$ cat src/rtl/latch_wr_if.sv
// Request/latch-bus bundle between the register-file write ports and the latch write controller.
interface latch_wr_if #(
  parameter int unsigned N_REGS = 8,
  parameter int unsigned AW     = 3,
  parameter int unsigned DW     = 8
);
  logic              req0_valid;
  logic [AW-1:0]     req0_addr;
  logic [DW-1:0]     req0_data;
  logic              req0_ready;
  logic              req1_valid;
  logic [AW-1:0]     req1_addr;
  logic [DW-1:0]     req1_data;
  logic              req1_ready;
  logic [DW-1:0]     latch_d;
  logic [N_REGS-1:0] latch_en;
  logic              busy;
  logic              err;

  modport master (
    output req0_valid, req0_addr, req0_data,
    output req1_valid, req1_addr, req1_data,
    input  req0_ready, req1_ready,
    input  latch_d, latch_en, busy, err
  );

  modport slave (
    input  req0_valid, req0_addr, req0_data,
    input  req1_valid, req1_addr, req1_data,
    output req0_ready, req1_ready,
    output latch_d, latch_en, busy, err
  );
endinterface

$ cat src/rtl/latch_wr_ctrl.sv
// Round-robin write controller for a bank of active-low-enable gated D latches:
// each granted write is sequenced as a glitch-free setup -> open -> hold enable pulse.
module latch_wr_ctrl #(
  parameter int unsigned N_REGS   = 8,
  parameter int unsigned AW       = 3,
  parameter int unsigned DW       = 8,
  parameter int unsigned OPEN_CYC = 2
) (
  input  logic       clk,
  input  logic       rst,
  latch_wr_if.slave  bus
);
  localparam int unsigned CW = 4;

  typedef enum logic [1:0] {IDLE, SETUP, OPEN, HOLD} state_t;

  state_t            state_q, state_d;
  logic [CW-1:0]     cnt_q, cnt_d;
  logic [AW-1:0]     addr_q, addr_d;
  logic [DW-1:0]     data_q, data_d;
  logic              last_q, last_d;
  logic [N_REGS-1:0] en_q, en_d;
  logic              err_q, err_d;
  logic              busy_q, busy_d;
  logic              gnt0_c, gnt1_c;
  logic              in_range_c;

  // Next state, arbitration and next values of the registered latch-side outputs.
  always_comb begin
    state_d = state_q;
    cnt_d   = cnt_q;
    addr_d  = addr_q;
    data_d  = data_q;
    last_d  = last_q;
    gnt0_c  = 1'b0;
    gnt1_c  = 1'b0;
    en_d    = '1;

    case (state_q)
      IDLE: begin
        // last_q == 1 means requester 1 was granted last, so requester 0 wins a tie.
        if (!rst) begin
          gnt0_c = bus.req0_valid && (!bus.req1_valid || last_q);
          gnt1_c = bus.req1_valid && (!bus.req0_valid || !last_q);
        end
        if (gnt0_c) begin
          addr_d  = bus.req0_addr;
          data_d  = bus.req0_data;
          last_d  = 1'b0;
          state_d = SETUP;
        end else if (gnt1_c) begin
          addr_d  = bus.req1_addr;
          data_d  = bus.req1_data;
          last_d  = 1'b1;
          state_d = SETUP;
        end
      end
      SETUP: begin
        state_d = OPEN;
        cnt_d   = CW'(OPEN_CYC - 1);
      end
      OPEN: begin
        if (cnt_q == '0) state_d = HOLD;
        else             cnt_d   = cnt_q - CW'(1);
      end
      HOLD:    state_d = IDLE;
      default: state_d = IDLE;
    endcase

    in_range_c = 32'(addr_d) < N_REGS;
    if (state_d == OPEN && in_range_c) begin
      for (int unsigned i = 0; i < N_REGS; i++) begin
        if (32'(addr_d) == i) en_d[i] = 1'b0;
      end
    end
    err_d  = (state_d == SETUP) && !in_range_c;
    busy_d = (state_d != IDLE);
  end

  // State and output registers; reset forces every enable closed at once.
  always_ff @(posedge clk or posedge rst) begin
    if (rst) begin
      state_q <= IDLE;
      cnt_q   <= '0;
      addr_q  <= '0;
      data_q  <= '0;
      last_q  <= 1'b1;
      en_q    <= '1;
      err_q   <= 1'b0;
      busy_q  <= 1'b0;
    end else begin
      state_q <= state_d;
      cnt_q   <= cnt_d;
      addr_q  <= addr_d;
      data_q  <= data_d;
      last_q  <= last_d;
      en_q    <= en_d;
      err_q   <= err_d;
      busy_q  <= busy_d;
    end
  end

  assign bus.req0_ready = gnt0_c;
  assign bus.req1_ready = gnt1_c;
  assign bus.latch_d    = data_q;
  assign bus.latch_en   = en_q;
  assign bus.err        = err_q;
  assign bus.busy       = busy_q;
endmodule

$ cat src/flat_wrapper.sv
// flat-port wrapper written by rule: the top's interface ports become plain ports
module latch_wr_ctrl_flat 
#(
  parameter int unsigned N_REGS   = 8,
  parameter int unsigned AW       = 3,
  parameter int unsigned DW       = 8,
  parameter int unsigned OPEN_CYC = 2
)
  (clk, rst, bus_req0_valid, bus_req0_addr, bus_req0_data, bus_req1_valid, bus_req1_addr, bus_req1_data, bus_req0_ready, bus_req1_ready, bus_latch_d, bus_latch_en, bus_busy, bus_err);
  latch_wr_if #(.N_REGS(N_REGS), .AW(AW), .DW(DW)) bus_i ();
  input  logic clk;
  input  logic rst;
  input wire logic [$bits(bus_i.req0_valid)-1:0] bus_req0_valid;
  input wire logic [$bits(bus_i.req0_addr)-1:0] bus_req0_addr;
  input wire logic [$bits(bus_i.req0_data)-1:0] bus_req0_data;
  input wire logic [$bits(bus_i.req1_valid)-1:0] bus_req1_valid;
  input wire logic [$bits(bus_i.req1_addr)-1:0] bus_req1_addr;
  input wire logic [$bits(bus_i.req1_data)-1:0] bus_req1_data;
  output wire logic [$bits(bus_i.req0_ready)-1:0] bus_req0_ready;
  output wire logic [$bits(bus_i.req1_ready)-1:0] bus_req1_ready;
  output wire logic [$bits(bus_i.latch_d)-1:0] bus_latch_d;
  output wire logic [$bits(bus_i.latch_en)-1:0] bus_latch_en;
  output wire logic [$bits(bus_i.busy)-1:0] bus_busy;
  output wire logic [$bits(bus_i.err)-1:0] bus_err;
  assign bus_i.req0_valid = bus_req0_valid;
  assign bus_i.req0_addr = bus_req0_addr;
  assign bus_i.req0_data = bus_req0_data;
  assign bus_i.req1_valid = bus_req1_valid;
  assign bus_i.req1_addr = bus_req1_addr;
  assign bus_i.req1_data = bus_req1_data;
  assign bus_req0_ready = bus_i.req0_ready;
  assign bus_req1_ready = bus_i.req1_ready;
  assign bus_latch_d = bus_i.latch_d;
  assign bus_latch_en = bus_i.latch_en;
  assign bus_busy = bus_i.busy;
  assign bus_err = bus_i.err;
  latch_wr_ctrl #(.N_REGS(N_REGS), .AW(AW), .DW(DW), .OPEN_CYC(OPEN_CYC)) u_core (.clk(clk), .rst(rst), .bus(bus_i));
endmodule
$ cat config.mk
export PLATFORM = asap7
export DESIGN_NAME = latch_wr_ctrl_flat
export DESIGN_NICKNAME = d
export VERILOG_FILES = /design/src/rtl/latch_wr_if.sv /design/src/rtl/latch_wr_ctrl.sv /design/src/flat_wrapper.sv
export SDC_FILE = /design/constraint.sdc
export NUM_CORES = 1
export LEC_CHECK = 0
export BUFFER_PORTS_ARGS = -buffer_cell BUFx2_ASAP7_75t_R
export CORE_UTILIZATION = 35
export CORNER = BC
export CTS_CLUSTER_SIZE = 8
export DETAILED_ROUTE_END_ITERATION = 7
export GPL_TIMING_DRIVEN = 0
export SETUP_SLACK_MARGIN = 40.0
export SYNTH_ARGS = -nofsm -noshare
export SYNTH_HDL_FRONTEND = slang
export SYNTH_SLANG_ARGS = --single-unit
$ cat constraint.sdc
# times in ps, capacitances in fF
create_clock -name clk -period 230 [get_ports clk]
set_clock_uncertainty 15 [all_clocks]
set_input_delay 0 -clock clk [delete_from_list [all_inputs] [get_ports clk]]
set_output_delay 0 -clock clk [all_outputs]
set_load 3 [all_outputs]
# ---- Word-level counts from Yosys, hierarchy flattened
# Index checks and enable logic that the tools add are counted.
dict set report classes {
  add_sub_neg 1
  n_eq_ne 12
  mux 28
  n_reduce_logical 15
}
# op n
set ops {}
lappend ops {{8-bit 2-to-1 mux} 3}
lappend ops {{1-bit 2-to-1 mux} 16}
lappend ops {{3-bit == test, second input constant} 4}
lappend ops {{3-bit 2-to-1 mux} 3}
lappend ops {{2-bit one-hot mux with 4 select lines} 1}
lappend ops {{4-bit one-hot mux with 2 select lines} 1}
lappend ops {{2-bit == test, second input constant} 3}
lappend ops {{3-bit by 2-bit == test with 1-bit output, second input constant} 2}
lappend ops {{2-bit 2-to-1 mux} 3}
lappend ops {{2-bit nonzero test} 3}
lappend ops {{4-bit zero test} 1}
lappend ops {{4-bit 2-to-1 mux} 1}
lappend ops {{2-bit AND reduction} 2}
lappend ops {{4-bit by 1-bit subtractor with 4-bit output, second input constant} 1}
lappend ops {{3-bit by 1-bit == test with 1-bit output, second input constant} 1}
lappend ops {{1-bit zero test} 3}
lappend ops {{3-bit zero test} 1}
lappend ops {{2-bit by 1-bit == test with 1-bit output, second input constant} 1}
lappend ops {{1-bit logical AND} 2}
lappend ops {{2-bit zero test} 1}
lappend ops {{1-bit logical OR} 2}
lappend ops {{2-bit inequality test, second input constant} 1}
dict set report word_totals {
  reg_bits 27
  input_bits 26
  output_inout_bits 20
  word_cells 63
}

# ---- Logic depth before layout (Yosys ltp)
# Gate-level depths: netlist (run 1).
dict set report depth {
  word_depth 11
  ltp_mapped 5
  mapped_depth_nobuf 5
}

# ---- Least setup slack after synthesis (run 1)
# No wires, ideal clock.
dict set report synth_timing {
  path_kind {register -> register}
  startpoint {register u_core.state_q[0]}
  endpoint {register u_core.en_q[0], in the netlist u_core.bus.latch_en[0]}
  setup_time_ps 6.1
  arrival_ps 167.9
  required_time_ps 208.9
  setup_slack_ps 41.0
  path_stages_with_launch 6
  n_path_buf 0
  synth_period_minus_slack_ps 189.0
  cell_sequence {DFFASRHQNx1 > AND2x4 > NAND3x2 > AO32x2 > INVx3 > OR4x1}
}
dict set report synth_via {
  elab_chain_len 5
  elab_cells_between_ends 13
  classes_between {eq/ne: 4; mux: 7; reduce/logical: 2}
}
# item line_no
set synth_rtl {}
lappend synth_rtl {{start: declaration} latch_wr_ctrl.sv:17} ;# state_t state_q, state_d;
lappend synth_rtl {{start signal: assignment} latch_wr_ctrl.sv:92} ;# state_q <= state_d;
lappend synth_rtl {{2-bit zero test} latch_wr_ctrl.sv:39} ;# case (state_q)
lappend synth_rtl {{3-bit 2-to-1 mux} latch_wr_ctrl.sv:39}
lappend synth_rtl {{net u_core.addr_d[2]} latch_wr_ctrl.sv:19} ;# logic [AW-1:0] addr_q, addr_d;
lappend synth_rtl {{3-bit zero test} latch_wr_ctrl.sv:73} ;# if (32'(addr_d) == i) en_d[i] = 1'b0;
lappend synth_rtl {{1-bit 2-to-1 mux} latch_wr_ctrl.sv:73}
lappend synth_rtl {{8-bit 2-to-1 mux} latch_wr_ctrl.sv:71} ;# if (state_d == OPEN && in_range_c) begin
lappend synth_rtl {{net u_core.en_d[0]} latch_wr_ctrl.sv:22} ;# logic [N_REGS-1:0] en_q, en_d;
lappend synth_rtl {{end signal: assignment} latch_wr_ctrl.sv:97} ;# en_q <= en_d;
lappend synth_rtl {{end: declaration} latch_wr_ctrl.sv:22}
# The timed path passes the listed nets, and every way through them passes these cells.
# A chain may end at the register's enable or synchronous reset.

# ---- Worst setup path in the final report (run 1)
dict set report layout_timing {
  startpoint {register u_core.last_q}
  endpoint {register u_core.en_q[1], in the netlist u_core.bus.latch_en[1]}
}
dict set report layout_via {
  elab_chain_len 11
  elab_cells_between_ends 19
  classes_between {eq/ne: 2; mux: 12; reduce/logical: 5}
}
# item line_no
set layout_rtl {}
lappend layout_rtl {{start: declaration} latch_wr_ctrl.sv:21} ;# logic last_q, last_d;
lappend layout_rtl {{start signal: assignment} latch_wr_ctrl.sv:96} ;# last_q <= last_d;
lappend layout_rtl {{1-bit zero test} latch_wr_ctrl.sv:44} ;# gnt1_c = bus.req1_valid && (!bus.req0_valid || !last_q);
lappend layout_rtl {{1-bit logical OR} latch_wr_ctrl.sv:44}
lappend layout_rtl {{1-bit logical AND} latch_wr_ctrl.sv:44}
lappend layout_rtl {{1-bit 2-to-1 mux} latch_wr_ctrl.sv:42} ;# if (!rst) begin
lappend layout_rtl {{1-bit 2-to-1 mux} latch_wr_ctrl.sv:39}
lappend layout_rtl {{3-bit 2-to-1 mux} latch_wr_ctrl.sv:51} ;# end else if (gnt1_c) begin
lappend layout_rtl {{3-bit 2-to-1 mux (*)} latch_wr_ctrl.sv:46} ;# if (gnt0_c) begin
lappend layout_rtl {{3-bit 2-to-1 mux (*)} latch_wr_ctrl.sv:39}
lappend layout_rtl {{net u_core.addr_d[1]} latch_wr_ctrl.sv:19}
lappend layout_rtl {{3-bit by 1-bit == test with 1-bit output (*)} latch_wr_ctrl.sv:73}
lappend layout_rtl {{1-bit 2-to-1 mux (*)} latch_wr_ctrl.sv:73}
lappend layout_rtl {{8-bit 2-to-1 mux (*)} latch_wr_ctrl.sv:71}
lappend layout_rtl {{net u_core.en_d[1]} latch_wr_ctrl.sv:22}
# The timed path passes the listed nets; every way through them passes the cells marked *. The select of a mux whose other input is x is not followed.

==> impl_metrics.tcl, run 1 <==
set metrics [dict create \
    rsz0062_at_grt "true" \
    vias 1863 \
    fin_hold_ws_ps 0.795 \
    power_mw 0.863 \
    critical_path_arrival_ps 197 \
    drt-total-wl_um 458 \
    numPortBuffers 44 \
    routed_via_density 5.66 \
    drive_above_1_share_pct 46.5 \
    wl_m3_um 222 \
    globalRouteOverflowTotal 0 \
    p_per_area_mw_per_mm2 27900 \
    start_util_pct 35.9 \
    avgSynthCellArea_um2 0.139 \
    synth_cell_types 27 \
    drt-wirelength-per-cell_um 1.39 \
    die_area_um2 94.4 \
    drt-initial-drc-count 53 \
    routed-wl-m4_um 31 \
    grt_first_pass_wirelength_um 752 \
    nets 300 \
    grt_pass1_vias 1732 \
    grtUsageTotal_pct 5.97 \
    cts_max_level 1 \
    irDropWorstVdd_uv 4700 \
    tightest_slew_ps 138 \
    fin_crit_sh_pct 81.4 \
    std_cell_rows 28 \
    chipHeight_um 9.72 \
    grt_max_degree 37 \
    maxSlewViolCount 0 \
    gp_congestion 0.528 \
    fmax_mhz 5340 \
    synth_comb_area_leader "simple AND/OR/NAND/NOR gates" \
    syn-cell-area_um2 20.8 \
    layout_common_cells "94 x BUFx2, 30 x INVx1, 27 x DFFASRHQNx1, 27 x TIEHIx1, 12 x NAND2x1" \
    dr.pass1.iters 2 \
    fin_crit_ps 187 \
    max_slew_margin_pct 57.0 \
    status "completed" \
    final_hold_viol_count 0 \
    max_cap_viol_count 0 \
    setup_violations 0 \
    critPathCaptureType "flop" \
    drc 0 \
    die_x_um 9.72 \
    regToRegSetupSlack_ps 43 \
    clock_path_buffers 2 \
    synth_fa_ha_area_share_pct 0 \
    cts_root_buffer "BUFx2" \
    synth-seq-cells 27 \
    critPathKind "flop to flop" \
    mostFrequentLayoutCell "BUFx2" \
    synth_xor_area_share_pct 0 \
    worstPathRequired_ps 240 \
    p_leak_nw 15.8 \
    cp_max_fo 5 \
    area_growth_pct 48.4 \
    yosysWarnings 1 \
    io_pins 46 \
    core_region_area_um2 58.0 \
    wirelength_m2_um 182 \
    yosysSeqAreaShare_pct 49.1 \
    numCtsBuffers 3 \
    synth_compound_area_share_pct 16.9 \
    fin_setup_tns_ps 0 \
    hold_class "primary input to async pin" \
    syn_inst 150 \
    cts_tree "done" \
    clk_pin_slew_ps 33 \
    antenna_left 0 \
    critPathLaunchType "flop" \
    num_antenna_cells 0 \
    clk_latency_ps 37 \
    yosys.area_share.simple_pct 24.2 \
    clock-sinks 27 \
    dp_hpwl_um 311 \
]
==> per-layer routing <==
| metal | part of all wire [%] | global-route usage, % | vias to the layer above |
|---|---|---|---|
| M5 | 4.6 | 2.46 | 0 |
| M7 | 0 | 0 | - |
| M6 | 0 | 0 | 0 |
| M4 | 6.8 | 1.81 | 23 |
| M3 | 48 | 11.8 | 93 |
| M2 | 40 | 13.1 | 1021 |
| M1 | - | - | 726 |
==> registers in the layout (all words and copies together) (netlist names) <==
register / flops
u_core.cnt_q: 4
u_core.addr_q: 3
u_core.bus.latch_en: 8
u_core.bus.latch_d: 8
u_core.last_q: 1
u_core.bus.busy: 1
u_core.state_q: 2
==> timing repair <==
item	in CTS	in global routing
setup endpoints to repair	18	13
hold endpoints to repair	32	0
setup buffers	3	4
hold buffers	42	0
gates resized for setup	1	3
pin swaps	1	13
==> worst max-delay path, cell delays in order, from the launching register on <==
cell and delay, ps:
DFFASRHQNx1 53, AND2x2 22, OR4x1 26, AO32x2 32, INVx3 10, OR4x1 14
==> cell families after synthesis <==
| kind of cell | after synthesis |
|---|---|
| flip-flops | 27 |
| AO/OA/AOI/OAI | 32 |
| AND/OR/NAND/NOR | 50 |
| other | 2 |
| buffers and inverters | 39 |
==> power by group <==
group	leakage, nW	total [mW]	internal (mW)	switching (mW)
logic	12.3	0.483	0.234	0.249
registers	3.27	0.305	0.265	0.0400
clock network	0.174	0.0755	0.0235	0.0521
==> final timing paths <==
check | endpoint | cells past startpoint | start
setup / recovery | u_core.bus.latch_en[1] | 5 | u_core.last_q
hold / removal | u_core.bus.latch_d[5] | 4 | rst
setup reg to reg | u_core.bus.latch_en[1] | 5 | u_core.last_q
hold reg to reg | u_core.cnt_q[3] | 1 | u_core.cnt_q[3]
max in group asynchronous | u_core.bus.latch_en[1] | 4 | rst
min in group clk | u_core.bus.latch_d[3] | 6 | bus_req0_data[3]
==> synthesized netlist by cell type <==
cell type,count,area [µm²]
INVx1,30,1.31
DFFASRHQNx1,27,10.2
NAND2x1,12,1.05
AND4x1,11,1.12
OR4x1,11,1.12
AO21x1,10,0.875
OA21x2,8,0.816
BUFx2,5,0.365
AND2x2,4,0.350
AND3x1,4,0.350
AO22x1,4,0.525
AO32x2,3,0.394
INVx3,3,0.219
OR3x1,3,0.262
AO32x1,2,0.233
AOI21x1,2,0.233
AND2x4,1,0.146
AOI211x1,1,0.175
INVx2,1,0.0583
NAND3x2,1,0.292
NOR2x1,1,0.0875
OA211x2,1,0.117
OAI22x1,1,0.146
OR2x2,1,0.0875
OR2x6,1,0.175
TIEHIx1,1,0.0437
TIELOx1,1,0.0437
==> through the flow <==
stage               std cells  setup slack, ps  util [%]  area, µm²
floorplan                 176             41.0         -       22.0
global placement          276             27.0      46.3       26.8
detailed placement        276             26.7      46.3       26.8
CTS                       325             41.3      52.5       30.4
global route              329             38.7      53.3       30.9
finish                    329             42.9      53.3       30.9
==> layout make-up <==
class                   instances  area (µm²)
multi-input cells              82        8.63
clock buffers                   4       0.292
tie cells                      28        1.22
well taps                      56        1.63
fillers                       344        27.0
repair buffers                 93        6.88
plain buffers                   5       0.437
flip-flops and latches         27        10.2
inverters                      34        1.59
(Power assumes the default switching activity.)
==> run 2, diff against run 1 <==
clock period = 160 ps   (was 230 ps; I/O delays follow)
==> impl_metrics.tcl, run 2 (same netlist as run 1, synthesis figures left out) <==
set metrics [dict create \
    status "finished, violations left" \
    violations "negative setup slack" \
    clock_path_buffers 2 \
    max_slew_margin_pct 80.4 \
    numPortBuffers 44 \
    instances_no_fill 356 \
    grt_max_degree 20 \
    drc 0 \
    mostFrequentLayoutCell "BUFx2" \
    netSwitchingPower_mw 0.534 \
    regArea_um2 10.2 \
    preCtsSetupSlack_ps -39.9 \
    grt_first_pass_wirelength_um 870 \
    hold_class "primary input to async pin" \
    num_antenna_cells 0 \
    vias 1908 \
    fmax_mhz 5210 \
    grtUsageTotal_pct 6.93 \
    clock-sinks 27 \
    p_leak_nw 18.7 \
    fin_hold_ws_ps 1.88 \
    antenna_left 0 \
    cts_max_level 1 \
    drt-initial-drc-count 40 \
    critPathKind "flop to flop" \
    maxSlewViolCount 0 \
    clkPwrFrac_pct 7.8 \
    cp_max_fo 5 \
    clk_latency_ps 38 \
    fin_setup_tns_ps -486 \
    cts_root_buffer "BUFx2" \
    drt-total-wl_um 519 \
    worstPathRequired_ps 170 \
    tightest_slew_ps 62.7 \
    io_pins 46 \
    fillers 326 \
    combPwrFrac_pct 61.8 \
    dp_hpwl_um 313 \
    std_cell_rows 28 \
    area_growth_pct 62.9 \
    numCtsBuffers 3 \
    layout_setup_ws_ps -31.8 \
    nets 327 \
    p_per_area_mw_per_mm2 41400 \
    routed_via_density 5.36 \
    fin_crit_ps 192 \
    dr.pass1.iters 3 \
    start_util_pct 35.9 \
    die_x_um 9.72 \
    final_util_pct 58.6 \
    rsz0062_at_grt "true" \
    multi_input_area_um2 8.79 \
    chipHeight_um 9.72 \
    globalRouteOverflowTotal 0 \
    critPathLaunchType "flop" \
    seq_power_share_pct 30.3 \
    critical_path_arrival_ps 202 \
    drive_above_1_share_pct 51.3 \
    fin_crit_sh_pct 120 \
    cts_tree "done" \
    critPathCaptureType "flop" \
    final_hold_viol_count 0 \
    grt_pass1_vias 1949 \
    max_cap_viol_count 0 \
    die_area_um2 94.4 \
    irDropWorstVdd_uv 9630 \
    layout_common_cells "85 x BUFx2, 35 x BUFx3, 28 x INVx1" \
    dp.cells 276 \
    clk_pin_slew_ps 34 \
    intPower_mw 0.871 \
    gp_congestion 0.525 \
    drt-wirelength-per-cell_um 1.46 \
    setup_violations 21 \
    core_region_area_um2 58.0 \
    swShare_pct 38.0 \
]
[run 2: cell types whose count changed in the layout (fill, tap and decap cells not counted), sizes merged]
| cell | previous run | this run |
|---|---|---|
| BUF | 102 | 128 |
| AOI21 | 2 | 3 |
[run 2: path summary, 6_finish.rpt]
kind | from | to | slack, ps | cells after the start
max in group asynchronous | rst | u_core.cnt_q[3] | 65 | 6
min reg2reg | u_core.cnt_q[3] | u_core.cnt_q[3] | 31 | 1
max | u_core.last_q | u_core.bus.latch_en[2] | -32 | 5
min | rst | u_core.last_q | 2 | 5
max reg2reg | u_core.last_q | u_core.bus.latch_en[2] | -32 | 5
min in group clk | bus_req0_addr[0] | u_core.addr_q[0] | 3 | 6
[run 2: per-stage QoR]
stage / total power, mW / instance area (µm²)
global route: 1.45 / 33.9
floorplan: 0.911 / 22.0
CTS: 1.38 / 33.7
global placement: 1.04 / 26.8
detailed placement: 1.04 / 26.8
finish: 1.40 / 33.9
[run 2: final cells by class]
type                    count  area share [%]
inverters                  34            4.81
plain buffers               5            1.33
tie cells                  28            3.61
flip-flops and latches     27            30.2
repair buffers            119            28.5
multi-input cells          83            25.9
well taps                  56            4.81
clock buffers               4           0.859
[run 2: worst max-delay path, stage by stage (launching register included)]
cell and delay, ps:
DFFASRHQNx1 55, AND2x2 25, OR4x1 26, AO32x2 32, INVx3 10, OR4x1 14
[run 2: power groups by stage]
stage | Clock [mW] | Combinational (mW) | Sequential [mW]
after floorplan | 0 | 0.459 | 0.452
after global placement | 0 | 0.578 | 0.460
after detailed placement | 0 | 0.580 | 0.460
after CTS | 0.112 | 0.841 | 0.427
after global routing | 0.117 | 0.903 | 0.431
final | 0.110 | 0.868 | 0.426
[run 2: timing repair]
| action | in CTS | in global routing |
|---|---|---|
| resized for setup | 30 | 3 |
| endpoints found under the hold margin | 40 | 0 |
| setup buffers | 20 | 2 |
| pin swaps | 12 | 11 |
| hold buffers | 53 | 0 |
| gates cloned | 1 | 0 |
| endpoints found under the setup margin | 45 | 46 |
[run 2: routing by layer]
layer  wire (µm)  share of wire, %  vias up  GRT usage (%)
M1             -                 -      782              -
M7             0                 0        -              0
M5            21               4.0        0           2.29
M2           199                38     1012           14.5
M3           264                51       92           14.9
M4            34               6.6       22           1.86
M6             0                 0        0              0
==> run 3, diff against run 2 <==
CORE_ASPECT_RATIO = 1.25   (was unset)
==> impl_metrics.tcl, run 3 (same netlist as run 1, synthesis figures left out) <==
set metrics [dict create \
    final_hold_viol_count 0 \
    cts_tree "done" \
    drive_above_1_share_pct 52.1 \
    drc 0 \
    grt_util_m3_pct 17.4 \
    layout_setup_ws_ps -30.3 \
    cp_max_fo 5 \
    die_area_um2 94.6 \
    preCtsSetupSlack_ps -39.1 \
    grtUsageTotal_pct 7.52 \
    max_slew_margin_pct 81.0 \
    critPathLaunchType "flop" \
    m4_usage_pct 2.08 \
    irDropWorstVdd_uv 8140 \
    chipHeight_um 10.6 \
    fin_hold_ws_ps 1.93 \
    fin_crit_sh_pct 119 \
    dr.pass1.iters 4 \
    grt_max_degree 19 \
    die_x_um 8.90 \
    drt-total-wl_um 567 \
    layout_common_cells "82 x BUFx2, 38 x BUFx3, 29 x INVx1" \
    max_cap_viol_count 0 \
    clk_latency_ps 37 \
    critical_path_arrival_ps 201 \
    dp.cells 282 \
    globalRouteOverflowTotal 0 \
    core_region_area_um2 57.4 \
    grt_pass1_vias 2010 \
    critPathKind "flop to flop" \
    numPortBuffers 44 \
    routed_via_density 5.52 \
    rsz0062_at_grt "true" \
    cts_root_buffer "BUFx2" \
    dp_hpwl_um 313 \
    clk_pin_slew_ps 32 \
    top_usage_layer "M3" \
    p_per_area_mw_per_mm2 42400 \
    power_mw 1.48 \
    area_growth_pct 67.7 \
    fmax_mhz 5250 \
    routed-wl-m4_um 51 \
    violations "negative setup slack" \
    final_util_pct 60.9 \
    start_util_pct 36.3 \
    std_cell_rows 31 \
    num_antenna_cells 0 \
    worstPathRequired_ps 170 \
    vias 2013 \
    hold_class "primary input to flop" \
    p_leak_nw 19.9 \
    numCtsBuffers 3 \
    antenna_left 0 \
    mostFrequentLayoutCell "BUFx2" \
    clock-sinks 27 \
    drt-initial-drc-count 15 \
    clock_path_buffers 2 \
    cts_max_level 1 \
    critPathCaptureType "flop" \
    fin_crit_ps 190 \
    grt_first_pass_wirelength_um 909 \
    tightest_slew_ps 60.7 \
    drt-wirelength-per-cell_um 1.55 \
    nets 330 \
    wirelength_m2_um 194 \
    status "finished, violations left" \
    wl_m3_um 308 \
    io_pins 46 \
    maxSlewViolCount 0 \
    setup_violations 23 \
    instances_no_fill 365 \
    grt_use_m2_pct 14.7 \
    gp_congestion 0.543 \
]
==> run 3: final timing paths <==
| check | slack, ps | cells after the start | start | to |
|---|---|---|---|---|
| setup / recovery | -30 | 5 | u_core.last_q | u_core.bus.latch_en[0] |
| hold / removal | 2 | 5 | rst | u_core.addr_q[2] |
| setup reg to reg | -30 | 5 | u_core.last_q | u_core.bus.latch_en[0] |
| hold reg to reg | 32 | 1 | u_core.cnt_q[3] | u_core.cnt_q[3] |
| max in group asynchronous | 80 | 5 | rst | u_core.bus.latch_en[1] |
| min in group asynchronous | 13 | 5 | rst | u_core.last_q |
==> run 3: layer usage <==
metal | vias up | share of wire, %
M3 | 124 | 54
M7 | - | 0
M4 | 18 | 9.0
M2 | 1083 | 34
M6 | 0 | 0
M1 | 788 | -
M5 | 0 | 2.1
==> run 3: final cells by class <==
| cell class | instances | area (µm²) |
|---|---|---|
| buffer | 5 | 0.642 |
| clock buffer | 4 | 0.292 |
| fill | 294 | 22.5 |
| inverter | 34 | 1.62 |
| multi-input combinational | 83 | 8.92 |
| sequential | 27 | 10.2 |
| tap | 62 | 1.81 |
| tie | 28 | 1.22 |
| timing repair buffer | 122 | 10.2 |
==> run 3: report_power, final <==
group | total (mW) | internal [mW] | leakage, nW | switching (mW)
registers | 0.427 | 0.380 | 3.27 | 0.0470
clock network | 0.107 | 0.0337 | 0.174 | 0.0737
logic | 0.949 | 0.512 | 16.5 | 0.437
total | 1.48 | 0.926 | 19.9 | 0.557
==> run 3: repair_timing <==
action / CTS / global route
gates cloned: 1 / 0
pin swaps: 21 / 10
gates resized for setup: 36 / 6
hold buffers: 51 / 0
setup buffers: 22 / 5
hold endpoints to repair: 41 / 0
setup endpoints to repair: 43 / 46
==> run 3: per-stage QoR <==
stage	instance area, µm²	setup TNS, ps
2_1_floorplan	22.0	-340
3_3_place_gp	27.0	-606
3_5_place_dp	27.0	-606
4_1_cts	34.2	-484
5_1_grt	34.9	-555
6_report	34.9	-467
==> run 3: worst max-delay path: stages (launching register included) <==
cell	delay (ps)
DFFASRHQNx1	55
AND2x2	24
OR4x1	27
AO32x2	33
INVx3	10
OR4x1	14
